## src/rtl/fifo_read_ctrl.sv

```systemverilog
// Read-side consumer for the asynchronous FIFO: pops words, absorbs the read latency and re-issues them on a valid/ready stream.
// Optional read-transfer counter (rd_count / rd_count_clr) is built when FIFO_RD_STATS_EN is defined.
module fifo_read_ctrl #(
   parameter int DATA_WIDTH = 8,
   parameter int RD_LATENCY = 1
`ifdef FIFO_RD_STATS_EN
   ,
   parameter int CNT_WIDTH  = 16
`endif
) (
   input  logic                  read_clk,
   input  logic                  reset,
   input  logic                  enable,
   input  logic                  r_empty,
   input  logic [DATA_WIDTH-1:0] fifo_data,
   output logic                  r_en,
   output logic [DATA_WIDTH-1:0] m_data,
   output logic                  m_valid,
   input  logic                  m_ready,
   output logic                  busy
`ifdef FIFO_RD_STATS_EN
   ,
   input  logic                  rd_count_clr,
   output logic [CNT_WIDTH-1:0]  rd_count
`endif
);

   localparam int BUF_DEPTH = RD_LATENCY + 1;
   localparam int PTR_W     = (BUF_DEPTH > 2) ? 2 : 1;
   localparam logic [PTR_W-1:0] PTR_LAST = PTR_W'(BUF_DEPTH - 1);
   localparam logic [2:0]       DEPTH_L  = 3'(BUF_DEPTH);

   typedef enum logic [1:0] {
      IDLE  = 2'd0,
      RUN   = 2'd1,
      DRAIN = 2'd2
   } state_t;

   state_t                r_state;
   state_t                w_state_nxt;
   logic [DATA_WIDTH-1:0] r_buf [BUF_DEPTH];
   logic [PTR_W-1:0]      r_wr_ptr;
   logic [PTR_W-1:0]      r_rd_ptr;
   logic [1:0]            r_occ;
   logic [1:0]            r_infl;
   logic [RD_LATENCY-1:0] r_dly;
   logic                  r_m_valid;
   logic [1:0]            w_occ_nxt;
   logic [1:0]            w_infl_nxt;
   logic [2:0]            w_level;
   logic                  w_pop;
   logic                  w_land;
   logic                  w_room;
   logic                  w_drained;

   function automatic logic [PTR_W-1:0] ptr_adv(input logic [PTR_W-1:0] p);
      return (p == PTR_LAST) ? {PTR_W{1'b0}} : p + PTR_W'(1);
   endfunction

   assign w_pop     = r_m_valid & m_ready;
   assign w_land    = r_dly[RD_LATENCY-1];
   // Level the buffer would hold if every outstanding read landed after this cycle's pop.
   assign w_level   = {1'b0, r_occ} + {1'b0, r_infl} - {2'b00, w_pop};
   assign w_room    = (w_level < DEPTH_L);
   assign w_occ_nxt = r_occ + {1'b0, w_land} - {1'b0, w_pop};
   assign w_infl_nxt = r_infl + {1'b0, r_en} - {1'b0, w_land};
   // Independent of r_en so the drain decision does not loop through the pop request.
   assign w_drained = (w_occ_nxt == 2'd0) && ((r_infl - {1'b0, w_land}) == 2'd0);

   assign m_valid = r_m_valid;
   assign m_data  = r_buf[r_rd_ptr];
   assign busy    = (r_state != IDLE);

   // Next-state and pop-request decode.
   always_comb begin
      w_state_nxt = r_state;
      r_en        = 1'b0;
      case (r_state)
         IDLE: begin
            if (enable) w_state_nxt = RUN;
            else        w_state_nxt = IDLE;
         end
         RUN: begin
            r_en = enable & ~r_empty & w_room;
            if (!enable) w_state_nxt = ((r_occ | r_infl) != 2'd0) ? DRAIN : IDLE;
            else         w_state_nxt = RUN;
         end
         DRAIN: begin
            if (enable)         w_state_nxt = RUN;
            else if (w_drained) w_state_nxt = IDLE;
            else                w_state_nxt = DRAIN;
         end
         default: w_state_nxt = IDLE;
      endcase
   end

   // State register.
   always_ff @(posedge read_clk or posedge reset) begin
      if (reset) r_state <= IDLE;
      else       r_state <= w_state_nxt;
   end

   // Read-latency delay line, output buffer, pointers and occupancy.
   always_ff @(posedge read_clk or posedge reset) begin
      if (reset) begin
         r_dly     <= '0;
         r_wr_ptr  <= '0;
         r_rd_ptr  <= '0;
         r_occ     <= 2'd0;
         r_infl    <= 2'd0;
         r_m_valid <= 1'b0;
         for (int i = 0; i < BUF_DEPTH; i++) r_buf[i] <= '0;
      end else begin
         r_dly[0] <= r_en;
         for (int i = 1; i < RD_LATENCY; i++) r_dly[i] <= r_dly[i-1];
         if (w_land) begin
            r_buf[r_wr_ptr] <= fifo_data;
            r_wr_ptr        <= ptr_adv(r_wr_ptr);
         end
         if (w_pop) r_rd_ptr <= ptr_adv(r_rd_ptr);
         r_occ     <= w_occ_nxt;
         r_infl    <= w_infl_nxt;
         r_m_valid <= (w_occ_nxt != 2'd0);
      end
   end

`ifdef FIFO_RD_STATS_EN
   // Saturating count of downstream transfers; clear wins over increment.
   always_ff @(posedge read_clk or posedge reset) begin
      if (reset)                          rd_count <= '0;
      else if (rd_count_clr)              rd_count <= '0;
      else if (w_pop && (rd_count != '1)) rd_count <= rd_count + CNT_WIDTH'(1);
   end
`endif

endmodule

```

## config.mk

```make
export PLATFORM = asap7
export DESIGN_NAME = fifo_read_ctrl
export DESIGN_NICKNAME = d
export VERILOG_FILES = /design/src/rtl/fifo_read_ctrl.sv
export SDC_FILE = /design/constraint.sdc
export NUM_CORES = 1
export LEC_CHECK = 0
export BUFFER_PORTS_ARGS = -buffer_cell BUFx4_ASAP7_75t_R
export CAP_MARGIN = 25
export CORE_MARGIN = 1
export CORE_UTILIZATION = 60
export CORNER = WC
export DETAILED_ROUTE_END_ITERATION = 8
export GPL_ROUTABILITY_DRIVEN = 0
export HOLD_SLACK_MARGIN = 6.0
export PLACE_DENSITY = 0.83
export SYNTH_ARGS = -nofsm -noshare
export SYNTH_HDL_FRONTEND = slang
export SYNTH_SLANG_ARGS = --single-unit
```

## constraint.sdc

```tcl
# times in ps, capacitances in fF
create_clock -name read_clk -period 510 [get_ports read_clk]
set_input_delay 25.5 -clock read_clk [delete_from_list [all_inputs] [get_ports read_clk]]
set_output_delay 25.5 -clock read_clk [all_outputs]
set_load 5 [all_outputs]
```

==> summary.md, run 1 <==
| Metric | Value |
|---|---|
| Status | `finished, final reports clean` |
| Die area | `~64 um2` |
| Via/cell ratio | `about 5.8` |
| Postcts setup bufs | `0` |
| Max-cap violations | `0` |
| Post-Layout Inst Area | `26.1 um2` |
| All-Layer GR Usage | `under 10%` |
| Internal power | `81.8 uW` |
| Root buf cell | `BUFx2` |
| Area growth from synthesis to layout | `21.6%` |
| Worst Tran Pin Value | `240 ps` |
| Remaining Overflow, GRT | `0` |
| Clock buffer depth | `2` |
| Pleak | `0.279 uW` |
| Num ports | `24` |
| Slew Viols, Final | `0` |
| Switch share | `roughly 42%` |
| Post-synth top area cell | `DFFASRHQNx1` |
| RSZ-0062 raised after global routing | `no` |
| Syn Inst Count | `around 150` |
| Gate power share | `a little over half` |
| Die Wd | `approximately 8.0 um` |
| Post-DP HPWL | `between 200 and 300 um` |
| Critical Path End Type | `primary output` |
| Crit-path max FO | `8` |
| Area share of the leading cell type in the synthesized netlist | `a little under half` |
| Port bufs | `23` |
| Commonest cells in the netlist | `NAND2x1, DFFASRHQNx1, OA21x2` |
| VDD IR max | `2170 uV` |
| Final hold vios | `0` |
| Synth Warn # | `1` |
| Worst slew margin | `roughly a quarter` |
| Period utilisation layout | `between 90% and 100%` |
| Most used DFF post-synth | `DFFASRHQNx1` |
| Worst hold path class | `input pin to register` |
| CP peak stage delay | `roughly 150 ps` |
| Reg clk slew, reported paths | `just over 60 ps` |
| Final setup viols | `0` |
| Setup Skew | `8.39 ps` |
| Count of cell types in the netlist | `27` |
| Critical path launch point type | `register` |
| Core footprint | `around 34 um2` |
| Clock latency on the worst-skew pair | `~73 ps` |
| Critical path class | `register to primary output` |
| DRC errors left | `0` |
| Final WL | `approximately 350 um` |
| Total CTS buffers | `3` |
| Vias in the first global route | `between 1000 and 1500` |
| Initial drt markers | `28` |
| Synth Register Bits | `26` |
| Largest net degree at the start of global routing | `18` |
| PD cells | `5450 nW/um2` |
| Clk network pwr share | `around an eighth` |
| Layout cell share with drive strength beyond 1 | `roughly two fifths` |
| Via count | `between 1000 and 1500` |
| Netlist Area Pre-Place | `between 20 and 25 um2` |
| H-tree depth | `1` |
| NetSw | `about 60 uW` |
| Post-synthesis sequential area ratio | `about 46%` |
| Tmin final | `490 ps` |
| Die height | `between 7 and 8 um` |
| Sink Count | `26` |
| Global-route wire length before repair | `596 um` |
| Synth top area cells | `DFFASRHQNx1, OA21x2, NAND2x1, XNOR2x2, INVx1` |
| Initial core utilization | `63.8%` |
| Fmax achieved | `between 2 and 2.5 GHz` |
| Worst Path Arrival | `465 ps` |
| Fin nets | `216` |
| Highest-delay cell along the critical path | `DFFASRHQNx1` |
| Cell with the most instances after synthesis | `NAND2x1` |
| Setup_tns | `0 ps` |
| Syn avg cell area | `between 0.1 and 0.15 um2` |
| WL/cell | `between 1 and 1.5 um` |
| CTS tree | `built` |
| First-pass detailed-route iteration total | `2` |
| Critical Path, Cell by Cell | `NOR2x1 > XNOR2x1 > AOI211x1 > AND3x1 > BUFx4` |
| Buf/Inv on CP | `1` |
| FP Rows | `21` |
| CP delay by family, top | `flip-flops` |
| Post-DP Area | `approximately 25 um2` |
| R2r setup slk | `around 100 ps` |
| Post-route ant nets | `0` |
| Post-CTS sizing | `0` |
| N_diodes | `0` |
| Sequential Power Share | `approximately a third` |
| Fraction of synthesis flops using an asynchronous set or reset pin | `100%` |
| WP data required | `slightly below 500 ps` |
## through the flow
stage	instances	hold slack, ps	total power (uW)	utilization (%)	setup slack [ps]
global route	243	6.64	148	77.6	1.32
global placement	229	70.0	124	74.5	123
floorplan	172	28.2	109	-	125
finish	243	12.6	142	77.6	19.7
detailed placement	229	70.3	125	74.5	112
CTS	243	11.2	143	77.6	18.9
## cells by family (layout without fill, tap and decap cells)
family	Yosys count	count (layout)	share of synthesized area, %
AO/OA/AOI/OAI	35	35	17.4
XOR/XNOR	11	11	8.48
buffers and inverters	31	60	9.77
flip-flops	26	26	45.9
other	1	26	0.204
AND/OR/NAND/NOR	43	43	18.3
## placed cells by master (no fill, tap or decap)
cell,count
OR3x1,3
AOI211x1,1
BUFx2,15
NAND2x1,27
AND3x1,2
TIEHIx1,26
XNOR2x2,6
AOI22x1,1
AO21x1,3
INVx1,21
OAI21x1,1
AND2x6,1
BUFx4,23
NOR2x1,2
AND4x1,4
OR2x2,1
AND5x1,1
DFFASRHQNx1,26
INVx2,1
XOR2x2,1
OA21x2,26
XNOR2x1,4
OA211x2,2
AND2x2,2
AO221x1,1
## sequential cells by signal, summed over array words and instances (netlist names)
name and flops:
r_buf 16, r_infl 2, r_occ 2, r_state 2
m_valid 1, r_dly 1, r_rd_ptr 1, r_wr_ptr 1
## layer usage
metal / track usage, % / vias to the layer above / wire length, um
M1: - / 541 / -
M5: 3.32 / 0 / 20
M2: 14.4 / 765 / 122
M7: 0 / - / 0
M3: 14.9 / 95 / 172
M6: 0 / 0 / 0
M4: 1.84 / 18 / 30
## power groups by stage
| stage | clock network, uW | registers, uW | logic [uW] |
|---|---|---|---|
| 6_report | 17.5 | 49.4 | 75.5 |
| 5_1_grt | 19.2 | 50.2 | 78.4 |
| 4_1_cts | 17.9 | 49.4 | 76.0 |
| 3_5_place_dp | 0 | 50.6 | 74.6 |
| 3_3_place_gp | 0 | 50.1 | 73.8 |
| 2_1_floorplan | 0 | 41.9 | 66.6 |
## final cells by class
cell class | count | area [um2]
Timing Repair Buffer | 35 | 3.22
Sequential cell | 26 | 9.86
Tie cell | 26 | 1.14
Inverter | 22 | 0.977
Clock buffer | 3 | 0.219
Tap cell | 42 | 1.22
Multi-Input combinational cell | 89 | 9.49
Fill cell | 185 | 7.55
## final timing paths
check	depth (start not counted)	startpoint	end
max in group asynchronous	4	reset	r_buf[5]
worst min-delay path	3	fifo_data[6]	r_buf[6]
worst max-delay path	5	r_occ[0]	r_en
min in group asynchronous	3	reset	r_infl[0]
worst max register to register	3	r_dly	r_buf[13]
worst min register to register	2	r_buf[6]	r_buf[6]
## worst min-delay path, cell delays in order
cell and delay, ps:
BUFx2 23, BUFx4 38, OA21x2 36
## repair_timing
action | 4_1_cts | 5_1_grt
hold buffers | 11 | 0
endpoints found under the setup margin | 0 | 0
hold endpoints to repair | 30 | 0
Note: power is estimated with default switching activity, not from simulation.
==> run 2, diff against run 1 <==
--- a/config.mk
+++ b/config.mk
@@ -6,7 +6,6 @@
 export NUM_CORES = 1
 export LEC_CHECK = 0
 export BUFFER_PORTS_ARGS = -buffer_cell BUFx4_ASAP7_75t_R
-export CAP_MARGIN = 25
 export CORE_MARGIN = 1
 export CORE_UTILIZATION = 60
 export CORNER = WC
==> constraint.sdc (replaced) <==
# times in ps, capacitances in fF
create_clock -name read_clk -period 510 [get_ports read_clk]
set_input_delay 102 -clock read_clk [delete_from_list [all_inputs] [get_ports read_clk]]
set_output_delay 102 -clock read_clk [all_outputs]
set_load 5 [all_outputs]
==> run 2 against run 1 <==
  * The run now ends with negative setup slack unresolved
  * Critical path depth decreased by 1
  * Flip-flop and latch count did not move
  * Sequential power decreased by 14%
  * Critical endpoint unchanged
==> summary.md, run 2 (synthesis gave the netlist of run 1 again) <==
| Metric | Value |
|---|---|
| Post-Layout Inst Area | `approximately 26 um2` |
| Pleak | `between 0.2 and 0.3 uW` |
| Switch share | `40.8%` |
| Largest net degree at the start of global routing | `27` |
| Most common cell after layout, fill and taps aside | `NAND2x1` |
| Clock latency on the worst-skew pair | `~73 ps` |
| Vias in the first global route | `about 1300` |
| CTS tree | `built` |
| WL/cell | `1.43 um` |
| All-Layer GR Usage | `6.74%` |
| Clock buffer depth | `2` |
| VDD IR max | `around 2300 uV` |
| Sink Count | `26` |
| Reg2reg start | `r_dly` |
| Clk network pwr share | `around 15%` |
| Num ports | `24` |
| Final setup viols | `1` |
| Gate power share | `between 50 and 60%` |
| Worst hold path class | `input pin to register` |
| Min-delay src | `enable` |
| Critical path launch point type | `register` |
| Slew Viols, Final | `0` |
| Worst slew margin | `29.3%` |
| Root buf cell | `BUFx2` |
| Pwr Total | `around 150 uW` |
| Initial core utilization | `a little under two thirds` |
| Worst setup margin | `-0.574 ps` |
| Post-route ant nets | `0` |
| FP Rows | `21` |
| Die area | `about 64 um2` |
| DP Worst Slack | `57.1 ps` |
| WP data required | `between 400 and 500 ps` |
| Status | `complete, but fails checks` |
| Tmin final | `around 510 ps` |
| Area of the multi-input gates | `roughly 9.5 um2` |
| Global-route wire length before repair | `around 580 um` |
| Fin nets | `roughly 210` |
| DRC errors left | `0` |
| Internal power | `around 90 uW` |
| Fmax achieved | `just under 2 GHz` |
| Port bufs | `23` |
| Final WL | `345 um` |
| Worst Path Arrival | `409 ps` |
| First-pass detailed-route iteration total | `2` |
| Via/cell ratio | `5.78` |
| Core footprint | `about 34 um2` |
| Most frequent cells in the layout | `NAND2x1, OA21x2, DFFASRHQNx1, TIEHIx1, BUFx4` |
| Final Util | `approximately four fifths` |
| Die Wd | `7.98 um` |
| RSZ-0062 raised after global routing | `yes` |
| Critical Path End Type | `primary output` |
| Period utilisation layout | `100%` |
| Failing checks | `negative setup slack` |
| Max-cap violations | `0` |
| Placed insts | `approximately 230` |
| PD cells | `5800 nW/um2` |
| Reg clk slew, reported paths | `64 ps` |
| Initial drt markers | `38` |
| Crit-path max FO | `6` |
| Reg area | `about 9.9 um2` |
| NetSw | `62.3 uW` |
| Die height | `7.98 um` |
| Post-DP HPWL | `around 250 um` |
| Final cell count without fillers | `242` |
| Final hold vios | `0` |
| Max FFs per register | `16` |
| Post-DP Area | `about 25 um2` |
| Total CTS buffers | `3` |
| N_diodes | `0` |
| Reg with most FFs | `r_buf` |
| Sequential Power Share | `about 28%` |
| Layout fillers | `160` |
| Area growth from synthesis to layout | `22.5%` |
| Hold Buf Count CTS | `0` |
| Critical path class | `register to primary output` |
| Worst Tran Pin Value | `between 200 and 250 ps` |
| Origin of the worst setup path | `r_infl[1]` |
| Via count | `roughly 1400` |
| Layout cell share with drive strength beyond 1 | `a little under 40%` |
| Setup Skew | `between 7 and 8 ps` |
| Remaining Overflow, GRT | `0` |
| H-tree depth | `1` |
## run 2: layer usage
| layer | global-route usage (%) | vias to the layer above | wire [um] |
|---|---|---|---|
| M2 | 14.8 | 758 | 125 |
| M5 | 2.32 | 0 | 14 |
| M1 | - | 539 | - |
| M7 | 0 | - | 0 |
| M6 | 0 | 0 | 0 |
| M4 | 1.71 | 18 | 25 |
| M3 | 14.1 | 83 | 179 |
## run 2: worst paths after layout
check                             end  slack (ps)  cells after the start
hold / removal             r_state[0]          54                      2
hold reg to reg              r_buf[6]         102                      2
min in group asynchronous    r_buf[6]          92                      3
setup reg to reg            r_buf[12]         104                      3
max in group asynchronous    r_occ[1]         369                      3
setup / recovery                 r_en        -0.6                      4
## run 2: cell type report
cell class,instances,share of cell area [%]
tie,26,4.32
multi-input combinational,89,36.1
inverter,22,3.77
sequential,26,37.4
timing repair buffer,33,12.2
tap,42,4.65
clock buffer,4,1.50
## run 2: metrics by stage
stage	hold WS, ps	TNS, ps
6_report	54.1	-0.574
4_1_cts	52.7	0
3_5_place_dp	103	0
2_1_floorplan	99.5	0
3_3_place_gp	103	0
5_1_grt	50.7	-10.1
## run 2: critical path, cell delays in order, from the launching register on
cell,delay [ps]
DFFASRHQNx1,137
OA211x2,77
AO221x1,54
AND3x2,35
BUFx6f,30
## run 2: power by group through the flow
stage	sequential, uW	clock, uW	combinational, uW
5_1_grt	43.1	24.8	89.2
4_1_cts	47.2	23.8	79.5
3_5_place_dp	48.8	0	77.7
3_3_place_gp	48.6	0	76.9
6_report	42.7	23.4	86.6
2_1_floorplan	41.9	0	66.6
## run 2: repair_timing
action                                  CTS  global route
hold endpoints to repair                  0             0
pin swaps                                 2             0
gates cloned                              0             0
gates resized for setup                   5             0
setup buffers                             5             2
endpoints found under the setup margin    1             2
